Note: the PDK is modified. The flow below ran on IHP SG13G2 with a modified .lib file, in which the cells' delays, pin capacitances and power were randomly rescaled. The results are therefore not those of the original IHP SG13G2. The other PDK files (.lef, .gds, wire RC) are unchanged.

## config.mk

```make
export PLATFORM = ihp-sg13g2
export DESIGN_NAME = priority_scan_encoder
export DESIGN_NICKNAME = d
export VERILOG_FILES = /design/src/rtl/priority_scan_pkg.sv /design/src/rtl/priority_scan_encoder_pick.sv /design/src/rtl/priority_scan_encoder.sv
export SDC_FILE = /design/constraint.sdc
export NUM_CORES = 1
export LEC_CHECK = 0
export BUFFER_PORTS_ARGS = -buffer_cell sg13g2_buf_2
export CAP_MARGIN = 20
export CORE_AREA = 24 24 87 90
export CTS_BUF_LIST = sg13g2_buf_4 sg13g2_buf_8
export DETAILED_ROUTE_END_ITERATION = 16
export DIE_AREA = 0 0 111 114
export LIB_FILES = /design/modified/sg13g2_stdcell_typ_1p20V_25C.lib
export MAX_ROUTING_LAYER = Metal4
export PLACE_DENSITY = 0.49
export SLEW_MARGIN = 0
export SYNTH_ARGS = -nofsm -noshare
export SYNTH_HDL_FRONTEND = slang
export SYNTH_SLANG_ARGS = --single-unit
```

## constraint.sdc

```tcl
create_clock -name Clock_In -period 1.8 [get_ports Clock_In]
set_clock_uncertainty 0.05 [all_clocks]
set_input_delay 0.36 -clock Clock_In [delete_from_list [all_inputs] [get_ports Clock_In]]
set_output_delay 0.36 -clock Clock_In [all_outputs]
set_load 0.1 [all_outputs]
```

## src/rtl/priority_scan_pkg.sv

```systemverilog
// -----------------------------------------------------------------------------
// priority_scan_pkg
// Shared types and helpers for priority_scan_encoder and its priority_pick
// sub-module:
//   state_t     - scan FSM state (IDLE, SCAN)
//   MAX_INPUTS  - upper bound on the request width accepted by popcount()
//   calc_idx_w  - index width for a given number of request inputs
//   popcount    - number of set bits; used only when PRIORITY_SCAN_COUNT_EN
//                 is defined
// -----------------------------------------------------------------------------
package priority_scan_pkg;

   typedef enum logic {
      IDLE = 1'b0,
      SCAN = 1'b1
   } state_t;

   localparam int MAX_INPUTS = 256;

   // A request vector of 2 or more inputs needs at least one index bit.
   function automatic int calc_idx_w(input int n);
      return (n < 2) ? 1 : $clog2(n);
   endfunction

   // Callers zero-extend their vector to MAX_INPUTS bits.
   function automatic int popcount(input logic [MAX_INPUTS-1:0] v);
      int c;
      c = 0;
      for (int i = 0; i < MAX_INPUTS; i++) begin
         c += int'(v[i]);
      end
      return c;
   endfunction

endpackage

```

## src/rtl/priority_scan_encoder_pick.sv

```systemverilog
// -----------------------------------------------------------------------------
// priority_pick
// Combinational priority selector over a request vector.
//   i_vec  - request vector, bit i = source i
//   o_idx  - index of the winning set bit (highest when HIGH_FIRST != 0,
//            lowest otherwise); 0 when no bit is set
//   o_any  - at least one bit is set
//   o_one  - exactly one bit is set
// -----------------------------------------------------------------------------
module priority_pick
   import priority_scan_pkg::*;
#(
   parameter  int NUM_INPUTS = 8,
   parameter  int HIGH_FIRST = 1,
   localparam int IDX_W      = calc_idx_w(NUM_INPUTS)
) (
   input  logic [NUM_INPUTS-1:0] i_vec,
   output logic [IDX_W-1:0]      o_idx,
   output logic                  o_any,
   output logic                  o_one
);

   // The loop runs toward the winner so the last match seen is the one kept.
   always_comb begin
      o_idx = '0;
      if (HIGH_FIRST != 0) begin
         for (int i = 0; i < NUM_INPUTS; i++) begin
            if (i_vec[i]) o_idx = IDX_W'(i);
         end
      end else begin
         for (int i = NUM_INPUTS - 1; i >= 0; i--) begin
            if (i_vec[i]) o_idx = IDX_W'(i);
         end
      end
   end

   assign o_any = |i_vec;
   // v & (v-1) clears the lowest set bit; nothing left means a single bit.
   assign o_one = o_any && ((i_vec & (i_vec - NUM_INPUTS'(1))) == '0);

endmodule

```

## src/rtl/priority_scan_encoder.sv

```systemverilog
// -----------------------------------------------------------------------------
// priority_scan_encoder
// Captures a request vector in one load, then emits the index of every set
// bit, one per valid/ready handshake, in priority order (HIGH_FIRST).
// Optional feature macro: PRIORITY_SCAN_COUNT_EN adds Remaining_Count_Out.
// Ports:
//   Clock_In            - clock, rising edge
//   Reset_In            - asynchronous active-low reset
//   Load_In / Data_In   - capture request vector while not busy
//   Flush_In            - synchronous abort of the current scan
//   Ready_In            - consumer accepts Index_Out
//   Valid_Out           - Index_Out is valid
//   Index_Out           - current highest-priority pending index (0 if !valid)
//   Last_Out            - Index_Out is the final pending index
//   Busy_Out            - scan in progress, loads ignored
//   Zero_Out            - one-cycle pulse after an all-zero load
//   Remaining_Count_Out - pending bit count (PRIORITY_SCAN_COUNT_EN only)
// -----------------------------------------------------------------------------
module priority_scan_encoder
   import priority_scan_pkg::*;
#(
   parameter  int NUM_INPUTS = 8,
   parameter  int HIGH_FIRST = 1,
   localparam int IDX_W      = calc_idx_w(NUM_INPUTS)
`ifdef PRIORITY_SCAN_COUNT_EN
   ,
   localparam int CNT_W      = $clog2(NUM_INPUTS + 1)
`endif
) (
   input  logic                  Clock_In,
   input  logic                  Reset_In,
   input  logic                  Load_In,
   input  logic [NUM_INPUTS-1:0] Data_In,
   input  logic                  Flush_In,
   input  logic                  Ready_In,
   output logic                  Valid_Out,
   output logic [IDX_W-1:0]      Index_Out,
   output logic                  Last_Out,
   output logic                  Busy_Out,
   output logic                  Zero_Out
`ifdef PRIORITY_SCAN_COUNT_EN
   ,
   output logic [CNT_W-1:0]      Remaining_Count_Out
`endif
);

   state_t                r_state;
   state_t                w_state_nxt;
   logic [NUM_INPUTS-1:0] r_pending;
   logic [NUM_INPUTS-1:0] w_pending_nxt;
   logic                  r_zero;
   logic                  w_zero_nxt;

   logic [IDX_W-1:0]      w_pick_idx;
   logic                  w_pick_any;
   logic                  w_pick_one;
   logic                  w_valid;
   logic [NUM_INPUTS-1:0] w_clear_mask;

   priority_pick #(
      .NUM_INPUTS (NUM_INPUTS),
      .HIGH_FIRST (HIGH_FIRST)
   ) u_pick (
      .i_vec (r_pending),
      .o_idx (w_pick_idx),
      .o_any (w_pick_any),
      .o_one (w_pick_one)
   );

   assign w_clear_mask = {{(NUM_INPUTS-1){1'b0}}, 1'b1} << w_pick_idx;

   // State, pending vector and zero pulse register
   always_ff @(posedge Clock_In or negedge Reset_In) begin
      if (!Reset_In) begin
         r_state   <= IDLE;
         r_pending <= '0;
         r_zero    <= 1'b0;
      end else begin
         r_state   <= w_state_nxt;
         r_pending <= w_pending_nxt;
         r_zero    <= w_zero_nxt;
      end
   end

   // Next-state logic
   always_comb begin
      w_state_nxt   = r_state;
      w_pending_nxt = r_pending;
      w_zero_nxt    = 1'b0;
      case (r_state)
         IDLE: begin
            // A flush in IDLE does nothing itself but suppresses a load.
            if (Load_In && !Flush_In) begin
               if (Data_In != '0) begin
                  w_pending_nxt = Data_In;
                  w_state_nxt   = SCAN;
               end else begin
                  w_zero_nxt    = 1'b1;
               end
            end
         end
         SCAN: begin
            // Flush wins over a simultaneous handshake.
            if (Flush_In) begin
               w_pending_nxt = '0;
               w_state_nxt   = IDLE;
            end else if (w_valid && Ready_In) begin
               w_pending_nxt = r_pending & ~w_clear_mask;
               if (w_pick_one) w_state_nxt = IDLE;
            end
         end
         default: begin
            w_pending_nxt = '0;
            w_state_nxt   = IDLE;
         end
      endcase
   end

   // Outputs decoded from the registered state
   always_comb begin
      w_valid   = (r_state == SCAN) && w_pick_any;
      Valid_Out = w_valid;
      Busy_Out  = (r_state == SCAN);
      Index_Out = w_valid ? w_pick_idx : '0;
      Last_Out  = w_valid && w_pick_one;
      Zero_Out  = r_zero;
   end

`ifdef PRIORITY_SCAN_COUNT_EN
   assign Remaining_Count_Out = (r_state == SCAN)
                              ? CNT_W'(popcount(MAX_INPUTS'(r_pending)))
                              : '0;
`endif

endmodule
```

## ihp-sg13g2_excerpts/config.mk

```make
# Some lines of ihp-sg13g2/config.mk
# A value set with ?= is a default, which the design's own settings replace.
export DONT_USE_CELLS += \
sg13g2_lgcp_1 \
sg13g2_sighold \
sg13g2_slgcp_1 \
sg13g2_dfrbp_2
export MIN_ROUTING_LAYER    ?= Metal2
export MAX_ROUTING_LAYER    ?= Metal5
```

## ihp-sg13g2_excerpts/tech.lef

```lef
# Some lines of ihp-sg13g2/lef/sg13g2_tech.lef
LAYER Metal1
  TYPE ROUTING ;
  DIRECTION HORIZONTAL ;
  PITCH 0.42 ;
  WIDTH 0.16 ;
END Metal1
LAYER Metal2
  TYPE ROUTING ;
  DIRECTION VERTICAL ;
  PITCH 0.48 ;
  WIDTH 0.20 ;
END Metal2
LAYER Metal3
  TYPE ROUTING ;
  DIRECTION HORIZONTAL ;
  PITCH 0.42 ;
  WIDTH 0.20 ;
END Metal3
LAYER Metal4
  TYPE ROUTING ;
  DIRECTION VERTICAL ;
  PITCH 0.48 ;
  WIDTH 0.20 ;
END Metal4
LAYER Metal5
  TYPE ROUTING ;
  DIRECTION HORIZONTAL ;
  PITCH 0.42 ;
  WIDTH 0.20 ;
END Metal5
# Some lines of ihp-sg13g2/lef/sg13g2_stdcell.lef
SITE CoreSite
  CLASS CORE ;
  SIZE 0.48 BY 3.78 ;
END CoreSite
```

## ihp-sg13g2_excerpts/setRC.tcl

```tcl
# Some lines of ihp-sg13g2/setRC.tcl
# Resistance in kohm and capacitance in pF, per um of wire. Final timing uses extracted values instead.
set_layer_rc -layer Metal2 -resistance 2.53519E-03 -capacitance 1.69121E-04
set_layer_rc -layer Metal3 -resistance 1.54329E-03 -capacitance 1.82832E-04
set_layer_rc -layer Metal4 -resistance 6.31424E-04 -capacitance 1.66454E-04
set_layer_rc -layer Metal5 -resistance 6.84051E-04 -capacitance 8.57431E-05
set_wire_rc -signal -resistance 2.07259E-03 -capacitance 1.73072E-04
set_wire_rc -clock -resistance 2.48603E-03 -capacitance 1.44812E-04
```

## ihp-sg13g2_excerpts/modified/cells.lib

```liberty
/* modified .lib (not the original values) */
/* An excerpt, not the whole library; the values are the modified ones that the flow read. It holds,
   for a selection of cell families, the type with the most total area after synthesis (run 1). It
   also covers part of the worst setup path after synthesis (run 1). Some of that path's arcs have
   their delay table, with only the index points near the path's slews and loads. Of an arc's
   conditions, only those that set its delay on the path are kept. Further tables are examples, with
   their first few index points only. Other cells, attributes and tables are omitted. */
/* /design/modified/sg13g2_stdcell_typ_1p20V_25C.lib (modified) */
library (sg13g2_stdcell_typ_1p20V_25C) {
  delay_model : table_lookup;
  capacitive_load_unit (1,pf);
  leakage_power_unit : "1pW";
  time_unit : "1ns";
  voltage_unit : "1V";
  nom_voltage : 1.2;
  power_lut_template (POWER_7x7ds1) {
    variable_1 : input_transition_time;
    variable_2 : total_output_net_capacitance;
  }
  lu_table_template (TIMING_DELAY_7x7ds1) {
    variable_1 : input_net_transition;
    variable_2 : total_output_net_capacitance;
  }
  power_lut_template (passive_POWER_7x1ds1) {
    variable_1 : input_transition_time;
  }
  cell (sg13g2_a21oi_1) {
    area : 9.072;
    cell_leakage_power : 54.949;
    pin (Y) {
      direction : "output";
      function : "!((A1*A2)+B1)";
      max_capacitance : 0.3;
    }
    pin (A1) {
      direction : "input";
      capacitance : 0.00253169;
      rise_capacitance : 0.00250817;
      fall_capacitance : 0.00255521;
    }
    pin (A2) {
      direction : "input";
      capacitance : 0.00256157;
      rise_capacitance : 0.00260049;
      fall_capacitance : 0.00252265;
    }
    pin (B1) {
      direction : "input";
      capacitance : 0.00241776;
      rise_capacitance : 0.00247699;
      fall_capacitance : 0.00235854;
    }
  }
  cell (sg13g2_a21oi_2) {
    area : 14.5152;
    pin (Y) {
      direction : "output";
      function : "!((A1*A2)+B1)";
      max_capacitance : 0.6;
      timing () {
        related_pin : "B1";
        timing_sense : negative_unate;
        timing_type : combinational;
        when : "(A1 * !A2)";
        cell_rise (TIMING_DELAY_7x7ds1) {
          index_1 ("0.0186, 0.0966");
          index_2 ("0.0468, 0.078, 0.1296, 0.216");
          values ( \
            "0.16125, 0.243636, 0.379447, 0.606563", \
            "0.193315, 0.275913, 0.412113, 0.639622" \
          );
        }
      }
    }
    pin (A1) {
      direction : "input";
      capacitance : 0.00488295;
      rise_capacitance : 0.00483681;
      fall_capacitance : 0.00492909;
    }
    pin (A2) {
      direction : "input";
      capacitance : 0.00510744;
      rise_capacitance : 0.00518394;
      fall_capacitance : 0.00503093;
    }
    pin (B1) {
      direction : "input";
      capacitance : 0.00473769;
      rise_capacitance : 0.00485659;
      fall_capacitance : 0.00461879;
    }
  }
  cell (sg13g2_and2_1) {
    area : 9.072;
    cell_leakage_power : 71.5572;
    pin (X) {
      direction : "output";
      function : "(A*B)";
      max_capacitance : 0.3;
      timing () {
        related_pin : "A";
        timing_sense : positive_unate;
        timing_type : combinational;
        cell_rise (TIMING_DELAY_7x7ds1) {
          index_1 ("0.0186, 0.0966, 0.174");
          index_2 ("0.001, 0.0234, 0.039");
          values ( \
            "0.0497231, 0.101311, 0.134089", \
            "0.0738654, 0.126184, 0.158904", \
            "0.0897082, 0.142646, 0.175536" \
          );
        }
      }
    }
    pin (A) {
      direction : "input";
      capacitance : 0.0031782;
      rise_capacitance : 0.00318046;
      fall_capacitance : 0.00317593;
    }
    pin (B) {
      direction : "input";
      capacitance : 0.00317015;
      rise_capacitance : 0.00323687;
      fall_capacitance : 0.00310343;
    }
  }
  cell (sg13g2_buf_2) {
    area : 9.072;
    cell_leakage_power : 152.498;
    pin (X) {
      direction : "output";
      function : "A";
      max_capacitance : 0.6;
      timing () {
        related_pin : "A";
        timing_sense : positive_unate;
        timing_type : combinational;
        cell_rise (TIMING_DELAY_7x7ds1) {
          index_1 ("0.0186, 0.0966, 0.174");
          index_2 ("0.001, 0.0468");
          values ( \
            "0.0532649, 0.119892", \
            "0.088833, 0.156487", \
            "0.111846, 0.180908" \
          );
        }
      }
    }
    pin (A) {
      direction : "input";
      capacitance : 0.00272403;
      rise_capacitance : 0.00276952;
      fall_capacitance : 0.00267854;
    }
  }
  cell (sg13g2_dfrbpq_1) {
    area : 48.9888;
    cell_leakage_power : 245.048;
    pin (Q) {
      direction : "output";
      function : "IQ";
      max_capacitance : 0.3;
      timing () {
        related_pin : "CLK";
        timing_sense : non_unate;
        timing_type : rising_edge;
        cell_rise (TIMING_DELAY_7x7ds1) {
          index_1 ("0.0186, 0.0966, 0.174");
          index_2 ("0.108, 0.18, 0.3");
          values ( \
            "0.30571, 0.439159, 0.661471", \
            "0.331159, 0.464693, 0.68744", \
            "0.348237, 0.481717, 0.705396" \
          );
        }
      }
    }
    pin (CLK) {
      direction : "input";
      capacitance : 0.00335131;
      rise_capacitance : 0.00359291;
      fall_capacitance : 0.00306944;
      internal_power () {
        rise_power (passive_POWER_7x1ds1) {
          index_1 ("0.0186, 0.0966, 0.174");
          values ( \
            "0.0108259, 0.0104473, 0.0104732" \
          );
        }
      }
    }
    pin (D) {
      direction : "input";
      capacitance : 0.00171774;
      rise_capacitance : 0.00170553;
      fall_capacitance : 0.00172996;
    }
    pin (RESET_B) {
      direction : "input";
      capacitance : 0.00615486;
      rise_capacitance : 0.00616687;
      fall_capacitance : 0.00614484;
    }
    ff (IQ,IQN) {
      clear : "RESET_B'";
      clocked_on : "CLK";
      next_state : "D";
    }
  }
  cell (sg13g2_inv_1) {
    area : 5.4432;
    cell_leakage_power : 27.0914;
    pin (Y) {
      direction : "output";
      function : "!(A)";
      max_capacitance : 0.3;
      timing () {
        related_pin : "A";
        timing_sense : negative_unate;
        timing_type : combinational;
        cell_fall (TIMING_DELAY_7x7ds1) {
          index_1 ("0.174, 0.3294, 0.6408");
          index_2 ("0.001, 0.0234");
          values ( \
            "0.0312522, 0.0941749", \
            "0.0396602, 0.125761", \
            "0.0511911, 0.172417" \
          );
        }
      }
    }
    pin (A) {
      direction : "input";
      capacitance : 0.00286745;
      rise_capacitance : 0.0029192;
      fall_capacitance : 0.00281571;
    }
  }
  cell (sg13g2_nand2_1) {
    area : 7.2576;
    cell_leakage_power : 43.8726;
    pin (Y) {
      direction : "output";
      function : "!(A*B)";
      max_capacitance : 0.3;
    }
    pin (A) {
      direction : "input";
      capacitance : 0.00253962;
      rise_capacitance : 0.00257632;
      fall_capacitance : 0.00250291;
    }
    pin (B) {
      direction : "input";
      capacitance : 0.00262075;
      rise_capacitance : 0.00272451;
      fall_capacitance : 0.00251698;
    }
  }
  cell (sg13g2_nand3_1) {
    area : 9.072;
    pin (Y) {
      direction : "output";
      function : "!(A*B*C)";
      max_capacitance : 0.3;
      timing () {
        related_pin : "A";
        timing_sense : negative_unate;
        timing_type : combinational;
        cell_fall (TIMING_DELAY_7x7ds1) {
          index_1 ("0.3294, 0.6408");
          index_2 ("0.001, 0.0234");
          values ( \
            "0.107065, 0.308095", \
            "0.13944, 0.397672" \
          );
        }
      }
    }
    pin (A) {
      direction : "input";
      capacitance : 0.0025342;
      rise_capacitance : 0.00256585;
      fall_capacitance : 0.00250254;
    }
    pin (B) {
      direction : "input";
      capacitance : 0.00264835;
      rise_capacitance : 0.00274112;
      fall_capacitance : 0.00255558;
    }
    pin (C) {
      direction : "input";
      capacitance : 0.00262167;
      rise_capacitance : 0.00272822;
      fall_capacitance : 0.00251512;
    }
  }
  cell (sg13g2_nor2_1) {
    area : 7.2576;
    cell_leakage_power : 40.6325;
    pin (Y) {
      direction : "output";
      function : "!(A+B)";
      max_capacitance : 0.3;
      timing () {
        related_pin : "B";
        timing_sense : negative_unate;
        timing_type : combinational;
        cell_rise (TIMING_DELAY_7x7ds1) {
          index_1 ("0.0966, 0.174");
          index_2 ("0.0648, 0.108");
          values ( \
            "0.229922, 0.359232", \
            "0.24785, 0.377127" \
          );
        }
      }
      internal_power () {
        related_pin : "B";
        rise_power (POWER_7x7ds1) {
          index_1 ("0.0186, 0.0966, 0.174");
          index_2 ("0.001, 0.0234");
          values ( \
            "0.00178203, 0.00211535", \
            "0.00171549, 0.00191327", \
            "0.00183842, 0.00189563" \
          );
        }
      }
    }
    pin (A) {
      direction : "input";
      capacitance : 0.00304068;
      rise_capacitance : 0.00301218;
      fall_capacitance : 0.00306918;
    }
    pin (B) {
      direction : "input";
      capacitance : 0.00291906;
      rise_capacitance : 0.00299277;
      fall_capacitance : 0.00284534;
    }
  }
  cell (sg13g2_o21ai_1) {
    area : 9.072;
    cell_leakage_power : 53.1888;
    pin (Y) {
      direction : "output";
      function : "!((A1+A2)*B1)";
      max_capacitance : 0.3;
      timing () {
        related_pin : "A1";
        timing_sense : negative_unate;
        timing_type : combinational;
        cell_rise (TIMING_DELAY_7x7ds1) {
          index_1 ("0.0186, 0.0966");
          index_2 ("0.001, 0.0234, 0.039");
          values ( \
            "0.0594889, 0.199028, 0.294576", \
            "0.08486, 0.227868, 0.323668" \
          );
        }
      }
      internal_power () {
        related_pin : "B1";
        rise_power (POWER_7x7ds1) {
          index_1 ("0.0186, 0.0966, 0.174");
          index_2 ("0.001, 0.0234");
          values ( \
            "0.00162257, 0.00211461", \
            "0.00147563, 0.00188848", \
            "0.00161769, 0.00174989" \
          );
        }
      }
    }
    pin (A1) {
      direction : "input";
      capacitance : 0.00293325;
      rise_capacitance : 0.00301384;
      fall_capacitance : 0.00285266;
    }
    pin (A2) {
      direction : "input";
      capacitance : 0.00290632;
      rise_capacitance : 0.00306896;
      fall_capacitance : 0.00274368;
    }
    pin (B1) {
      direction : "input";
      capacitance : 0.00279238;
      rise_capacitance : 0.00287067;
      fall_capacitance : 0.00271409;
    }
  }
  cell (sg13g2_or3_1) {
    area : 12.7008;
    cell_leakage_power : 59.7423;
    pin (X) {
      direction : "output";
      function : "(A+B+C)";
      max_capacitance : 0.3;
      timing () {
        related_pin : "A";
        timing_sense : positive_unate;
        timing_type : combinational;
        cell_rise (TIMING_DELAY_7x7ds1) {
          index_1 ("0.0186, 0.0966");
          index_2 ("0.001, 0.0234, 0.039");
          values ( \
            "0.0581008, 0.118977, 0.158316", \
            "0.0948978, 0.156129, 0.195432" \
          );
        }
      }
    }
    pin (A) {
      direction : "input";
      capacitance : 0.0028796;
      rise_capacitance : 0.00289134;
      fall_capacitance : 0.00286786;
    }
    pin (B) {
      direction : "input";
      capacitance : 0.00280567;
      rise_capacitance : 0.00284646;
      fall_capacitance : 0.00276488;
    }
    pin (C) {
      direction : "input";
      capacitance : 0.00266742;
      rise_capacitance : 0.00277432;
      fall_capacitance : 0.00256053;
    }
  }
}
```

# results with the modified .lib
Yosys cells after proc, flatten, opt, wreduce, memory -nomap -nowiden
Index checks and enable logic that the tools add are counted.
{"block": "totals", "input_bits": 13, "word_cells": 44, "register_bits": 10}
{"block": "classes", "shifts": 1, "bitwise_logic": 4, "n_mux": 22, "reduce_logical": 10, "eq_ne": 3, "addsub": 1}
{"operator": "2-to-1 mux 8 bit", "n": 4}
{"operator": "AND 8 bit", "n": 2}
{"operator": "one-hot mux 8 bit (2 select lines)", "n": 1}
{"operator": "2-to-1 mux 3 bit", "n": 5}
{"operator": "2-to-1 mux 1 bit", "n": 9}
{"operator": "zero test 8 bit", "n": 1}
{"operator": "inverter 8 bit", "n": 1}
{"operator": "nonzero test 8 bit", "n": 1}
{"operator": "OR reduction 8 bit", "n": 1}
{"operator": "<< shifter 1 x 3 -> 8 bit (first input constant)", "n": 1}
{"operator": "subtractor 8 x 1 -> 8 bit (second input constant)", "n": 1}
{"operator": "logical AND 1 bit", "n": 5}
{"operator": "2-to-1 mux 2 bit", "n": 2}
{"operator": "!= test 2 bit (second input constant)", "n": 2}
{"operator": "!= test 3 x 2 -> 1 bit (second input constant)", "n": 1}
{"operator": "AND reduction 3 bit", "n": 1}
{"operator": "one-hot mux 1 bit (2 select lines)", "n": 1}
{"operator": "zero test 1 bit", "n": 1}
{"operator": "inverter 1 bit", "n": 1}

Logic depth before layout (Yosys ltp)
Gate-level depths: netlist (run 1).
{"block": "logic_depth", "word_depth": 13, "mapped_depth": 6, "depth_no_buf": 5}

Modules after synthesis
Synthesis (run 1) repeated with hierarchy kept, for this count alone.
{"block": "hier_totals", "hier_cells": 100, "hier_area_um2": 1422.2}
{"module": "priority_scan_encoder", "cells_per_inst": 74, "area_each_um2": 1160.9, "seq_area_each_um2": 489.9, "n_inst": 1}
{"module": "priority_pick", "cells_per_inst": 26, "area_each_um2": 261.3, "seq_area_each_um2": 0.0, "n_inst": 1}

Worst setup path before layout (run 1)
OpenSTA, ideal clock, no wires.
{"block": "synth_path", "path_kind": "reg2out", "startpoint": "register r_state (netlist: Busy_Out)", "endpoint": "output port Last_Out", "required_ns": 1.390, "n_path_buf": 0, "t_arrival_ns": 1.222, "setup_slack_ns": 0.168, "stages_incl_launch_ff": 5, "cell_sequence": "dfrbpq_1 > inv_1 > a21oi_2 > nand3_1 > nor2_1"}
{"block": "synth_via", "elab_chain_len": 2}
{"element": "start: declaration", "line_no": "priority_scan_encoder.sv:47", "text": "state_t r_state;"}
{"element": "start signal: assignment", "line_no": "priority_scan_encoder.sv:79", "text": "r_state <= w_state_nxt;"}
{"element": "logical AND 1 bit", "line_no": "priority_scan_encoder.sv:121", "text": "w_valid = (r_state == SCAN) && w_pick_any;"}
{"element": "net Valid_Out", "line_no": "priority_scan_encoder.sv:36", "text": "output logic Valid_Out,"}
{"element": "logical AND 1 bit", "line_no": "priority_scan_encoder.sv:125", "text": "Last_Out = w_valid && w_pick_one;"}
{"element": "end: declaration", "line_no": "priority_scan_encoder.sv:38", "text": "output logic Last_Out,"}
The timed path passes the listed nets, and every way through them passes these cells.

Worst setup path in the final report (run 1)
{"block": "layout_path", "startpoint": "register r_pending[2]", "endpoint": "output port Index_Out[0]"}
{"block": "layout_via", "elab_chain_len": 7}
{"element": "start: declaration", "line_no": "priority_scan_encoder.sv:49", "text": "logic [NUM_INPUTS-1:0] r_pending;"}
{"element": "start signal: assignment", "line_no": "priority_scan_encoder.sv:80", "text": "r_pending <= w_pending_nxt;"}
{"element": "2-to-1 mux 2 bit (2 in series)", "line_no": "priority_scan_encoder_pick.sv:28", "text": "if (i_vec[i]) o_idx = IDX_W'(i);"}
{"element": "2-to-1 mux 3 bit (4 in series)", "line_no": "priority_scan_encoder_pick.sv:28"}
{"element": "2-to-1 mux 3 bit *", "line_no": "priority_scan_encoder.sv:124", "text": "Index_Out = w_valid ? w_pick_idx : '0;"}
{"element": "end: declaration", "line_no": "priority_scan_encoder.sv:37", "text": "output logic [IDX_W-1:0] Index_Out,"}
Mark *: on every way between the ends. The rest lies on a longest branch, timed or not.

Use of the excerpt's cells after synthesis (run 1)
{"cell_type": "dfrbpq_1", "n": 10, "area_um2": 489.9}
{"cell_type": "o21ai_1", "n": 18, "area_um2": 163.3}
{"cell_type": "nor2_1", "n": 12, "area_um2": 87.1}
{"cell_type": "inv_1", "n": 13, "area_um2": 70.8}
{"cell_type": "nand2_1", "n": 9, "area_um2": 65.3}
{"cell_type": "a21oi_1", "n": 5, "area_um2": 45.4}
{"cell_type": "and2_1", "n": 5, "area_um2": 45.4}
{"cell_type": "a21oi_2", "n": 3, "area_um2": 43.5}
{"cell_type": "or3_1", "n": 1, "area_um2": 12.7}
{"cell_type": "buf_2", "n": 1, "area_um2": 9.1}
{"cell_type": "nand3_1", "n": 1, "area_um2": 9.1}
{"cell_type": "other types (9)", "n": 12, "area_um2": 143.3}
{"cell_type": "total", "n": 90, "area_um2": 1184.8}

Worst setup path after synthesis (run 1), arc by arc
OpenSTA, ideal clock, no wires.
{"block": "synth_launch", "path_kind": "reg2out", "launch_clock_arrival_ns": 0.0000}
{"cell_type": "dfrbpq_1", "arc": "CLK -> Q", "edge_in_out": "rise -> rise", "input_transition_ns": 0.0000, "load_cap_pF": 0.1150, "arc_delay_ns": 0.3126}
{"cell_type": "inv_1", "arc": "A -> Y", "edge_in_out": "rise -> fall", "input_transition_ns": 0.3152, "load_cap_pF": 0.0133, "arc_delay_ns": 0.0849}
{"cell_type": "a21oi_2", "arc": "B1 -> Y", "edge_in_out": "fall -> rise", "input_transition_ns": 0.0625, "load_cap_pF": 0.1115, "arc_delay_ns": 0.3500}
{"cell_type": "nand3_1", "arc": "A -> Y", "edge_in_out": "rise -> fall", "input_transition_ns": 0.4350, "load_cap_pF": 0.0028, "arc_delay_ns": 0.1362}
{"cell_type": "nor2_1", "arc": "B -> Y", "edge_in_out": "fall -> rise", "input_transition_ns": 0.1098, "load_cap_pF": 0.1000, "arc_delay_ns": 0.3383}
{"block": "synth_path_end", "t_arrival_ns": 1.2221, "required_ns": 1.3900, "setup_slack_ns": 0.1679}

# results with the modified .lib
==> results of run 1 <==
[worst max path at each step]
| stage | endpoint |
|---|---|
| 6_report | Index_Out[0] |
| 2_1_floorplan | Last_Out |
| 4_1_cts | Index_Out[0] |
| 5_1_grt | Index_Out[0] |
| 3_3_place_gp | r_pending[3] |
| 3_5_place_dp | r_pending[4] |
[power breakdown]
| group | internal (W) | total, W | switching, W |
|---|---|---|---|
| combinational | 0.0000908 | 0.000290 | 0.000199 |
| sequential | 0.000346 | 0.000381 | 0.0000351 |
| clock | 0.0000773 | 0.000134 | 0.0000569 |
[synthesized netlist by cell type]
cell type and instances:
buf_2 1, nor4_1 3, or3_1 1, a21o_1 1, and4_1 1, a21oi_2 3, nand2_1 9, inv_1 13
a22oi_1 1, nand3_1 1, a221oi_1 1, or2_1 1, nor4_2 1, nor3_1 1, and2_1 5, o21ai_1 18
dfrbpq_1 10, nor2_1 12, a21oi_1 5, nand2b_1 2
[area by class of cell]
class,instances,share of cell area
Clock buffer,3,0.0310
Inverter,13,0.0503
Multi-Input combinational cell,66,0.437
Sequential cell,10,0.348
Timing Repair Buffer,21,0.133
[kinds of logic after synthesis]
family,synth area share
AOI/OAI and AO/OA,0.245
and+or+nand+nor,0.274
DFF,0.413
buffers and inverters,0.0674
[registers in the layout (all words and copies together) (netlist names)]
| signal | cells |
|---|---|
| r_pending | 8 |
| Busy_Out | 1 |
| Zero_Out | 1 |
[metrics by stage]
stage                     std cells   util  setup WS, ns
after floorplan                  90      -         0.168
after global placement          110  0.358         0.467
after detailed placement        110  0.358         0.435
after CTS                       113  0.370         0.503
after global routing            113  0.370         0.444
final                           113  0.370         0.507
[tightest hold or removal path: stages (launching register included)]
cell and delay (ns):
dfrbpq_1 0.13, inv_1 0.02, o21ai_1 0.04
[routing by layer]
layer   track usage  wire length [um]  vias to the layer above
Metal5            -                 0                        -
Metal4            0                58                        0
Metal3       0.0455              1140                       12
Metal2       0.0860              1550                      306
Metal1            -                 -                      359
==> results.toml, run 1 <==
[layout]
area_delta_synth_final_pct = 18.7
layout_commonest_cell = "buf_2"
nets = 128
drive_gt1_frac = 0.230
fin_area_mm2 = 0.00141
multi_input_area_um2 = 615
final_cell_mix = "buf_2, o21ai_1, inv_1, nor2_1, dfrbpq_1"
register_area_um2 = 490
antenna_cells = 0
fillCellCount = 254

[clocking]
cts_setup_buffers = 0
cts_made_buffers = 3
cts_tree = "built"
cts_root_buf = "buf_4"
clk_pin_slew_ns = 0.04
clock_sinks = 10
ctsHoldBuffers = 0
htree_levels = 1
cts_buffer_depth = 2
clock_latency_ns = 0.16
post_cts_resized = 0

[route]
route.detailed.drc = 0
dr.pass1.iters = 4
vias_per_cell = 5.99
drtIter0Drc = 67
drt-total-wl_mm = 2.75
vias = 677
ant_nets = 0
routedWlPerCell_um = 24.4

[worst_setup_path]
r2r_cells = 6
crit_start = "r_pending[2]"
rrSetupSlack_ns = 0.63
r2r_end = "r_pending[6]"
cp_top_family = "buffers and inverters"
rr_startpoint = "r_pending[5]"
crit_cells = 6
required_ns = 1.39
cp_cell_sequence = "nand2b_1, a21oi_1, nor2_1, o21ai_1, and2_1, buf_2"
cp.buffers_inverters = 1
cp.arrival_ns = 0.88
crit_path_end_kind = "primary output"
critPathMaxFanout = 5
max_stage_delay_ns = 0.20
crit_slowest_cell = "buf_2"
crit_type = "flop to primary output"
start_kind = "flop"

[sta]
rsz0062_at_grt = "false"
timing.hold.ws_ns = 0.168
tns_ns = 0
worst_slew_pin_slew_ns = 0.317
drv_fanout = 0
hold_viol = 0
slew_violations = 0
max_freq_ghz = 0.774
finalSetupViolCount = 0
fin_crit_sh = 0.718
relSlewSlack = 0.873
period_needed_ns = 1.29

[placement]
hpwl_mm = 2.28
place_congestion = 0.564
port_buffers = 19
placed_area_mm2 = 0.00136

[grt]
grt_max_degree = 9
grt_pass1_wl_mm = 4.28
grt_pass1_vias = 663
grt_overflow = 0
antenna_found_initial = 0
grtUsageTotal = 0.0440

[synth]
yosysTopAreaCell = "dfrbpq_1"
syn-num-nets = 103
syn_area_mm2 = 0.00118
avgSynthCellArea_um2 = 13.2
synth_warnings = 1
ys_types = 20
synth-seq-area-share = 0.413
synthCells = 90
ys_seq_elements = 10
synth_top_area_share = 0.413
synth.area.top_cells = "dfrbpq_1, o21ai_1, nor2_1, inv_1, nand2_1"

[power_and_ir_drop]
powerDensity_mw_per_mm2 = 573
power_w = 0.000805
p_leak_nw = 110
irDropWorstVdd_mv = 4.42

[floorplanning]
rows = 16
fp.dieH_um = 114
core_area_mm2 = 0.00380
die_x_um = 111
io-pin-count = 20
nWellTaps = 0
die_area_mm2 = 0.0127
start_util = 0.312

[run]
cap_violations = 0

[min_path]
min_from = "r_pending[0]"
hold_class = "flop to flop"
hold_path_depth = 2
hold_path_end = "r_pending[0]"

[run_status]
status = "complete, no violations"
(Power assumes the default switching activity.)
==> inputs of run 2 (changes only) <==
clock period = 1.22 ns   (was 1.8 ns; I/O delays follow)
# results with the modified .lib
==> results.toml, run 2 (same netlist as run 1, synthesis figures left out) <==
[run_status]
status = "complete, no violations"

[route]
drtIter0Drc = 31
routedWlPerCell_um = 22.8
vias = 662
vias_per_cell = 5.71
dr.pass1.iters = 4
ant_nets = 0
route.detailed.drc = 0
drt-total-wl_mm = 2.65

[sta]
period_needed_ns = 1.14
max_freq_ghz = 0.878
drv_fanout = 0
slew_violations = 0
tns_ns = 0
finalSetupViolCount = 0
hold_viol = 0
worst_slew_pin_slew_ns = 0.218
relSlewSlack = 0.913
fin_crit_sh = 0.933
rsz0062_at_grt = "false"
fin_ws_ns = 0.0815

[placement]
port_buffers = 19
place_congestion = 0.628
hpwl_mm = 2.21
dp_slack_ns = 0.114

[floorplanning]
start_util = 0.312
die_x_um = 111
io-pin-count = 20
core_area_mm2 = 0.00380
nWellTaps = 0
rows = 16
die_area_mm2 = 0.0127
fp.dieH_um = 114

[layout]
largest_register = "r_pending"
largest_reg_flops = 8
finish.utilization = 0.379
drive_gt1_frac = 0.259
area_delta_synth_final_pct = 21.6
register_area_um2 = 492
multi_input_area_um2 = 621
fillCellCount = 255
nets = 130
final_cell_mix = "o21ai_1, buf_2, inv_1, nor2_1"
antenna_cells = 0

[clocking]
htree_levels = 1
clock_sinks = 10
clk_pin_slew_ns = 0.04
clock_latency_ns = 0.16
cts_made_buffers = 3
cts_tree = "built"
cts_root_buf = "buf_4"
cts_buffer_depth = 2

[worst_setup_path]
max_stage_delay_ns = 0.16
crit_start = "r_pending[1]"
start_kind = "flop"
rr_startpoint = "r_pending[5]"
cp.arrival_ns = 0.84
critPathMaxFanout = 5
cp_cell_sequence = "nand2b_1, a21oi_1, nor2_1, o21ai_1, and2_2, buf_4"
crit_path_end_kind = "primary output"
crit_type = "flop to primary output"
crit_slowest_cell = "dfrbpq_1"
required_ns = 0.93

[grt]
grt_pass1_wl_mm = 4.41
grt_max_degree = 9
grtUsageTotal = 0.0443
antenna_found_initial = 0
grt_overflow = 0
grt_pass1_vias = 744

[power_and_ir_drop]
p_leak_nw = 108
power_w = 0.00120
irDropWorstVdd_mv = 6.01
powerDensity_mw_per_mm2 = 836

[min_path]
hold_class = "input port to flop"
min_from = "Data_In[5]"

[run]
cap_violations = 0
-- run 2: cell count changes in the layout (fill, tap and decap cells not counted) --
| cell | delta |
|---|---|
| and2_1 | -1 |
| and2_2 | +1 |
| buf_1 | +2 |
| buf_2 | -1 |
| buf_4 | +1 |
| dfrbpq_1 | -1 |
| dfrbpq_2 | +1 |
| inv_2 | +1 |
| nor2_1 | -1 |
| nor2_2 | +1 |
-- run 2: area by class of cell --
class,instances,area share
multi-input combinational,66,0.431
clock inverter,1,0.00378
inverter,13,0.0504
sequential,10,0.341
timing repair buffer,23,0.144
clock buffer,3,0.0302
-- run 2: power breakdown --
group / total, W / switching [W] / internal (W)
registers: 0.000562 / 0.0000503 / 0.000512
clock network: 0.000198 / 0.0000802 / 0.000118
logic: 0.000444 / 0.000300 / 0.000144
total: 0.00120 / 0.000431 / 0.000774
-- run 2: routing by layer --
layer   global-route usage  part of all wire  wire length, um
Metal2              0.0829              0.55             1450
Metal5                   -                 0                0
Metal4                   0           0.00076                2
Metal3              0.0486              0.45             1200
-- run 2: through the flow --
stage	cells	area (um^2)	hold slack, ns
after floorplan	90	1190	0.150
after global placement	112	1390	0.177
after detailed placement	112	1390	0.179
after CTS	116	1440	0.172
after global routing	116	1440	0.179
final	116	1440	0.176
-- run 2: critical path, delay by kind of cell (launching register included) --
| family | cells | cell delay (ns) |
|---|---|---|
| flops | 1 | 0.16 |
| buf+inv | 1 | 0.15 |
| simple gates | 3 | 0.19 |
| compound gates | 2 | 0.19 |
-- run 2: repair_timing --
item | in CTS | in global routing
setup endpoints to repair | 0 | 1
setup buffers | 0 | 0
hold buffers | 0 | 0
gates resized for setup | 0 | 1
-- run 2: final timing paths --
kind | slack (ns) | endpoint | cells after the start
worst max-delay path | 0.08 | Index_Out[0] | 6
worst min-delay path | 0.18 | r_pending[5] | 3
worst max register to register | 0.21 | r_pending[4] | 6
worst min register to register | 0.18 | r_pending[0] | 2
max in group asynchronous | 0.67 | r_pending[3] | 2
min in group asynchronous | 0.19 | Busy_Out | 1
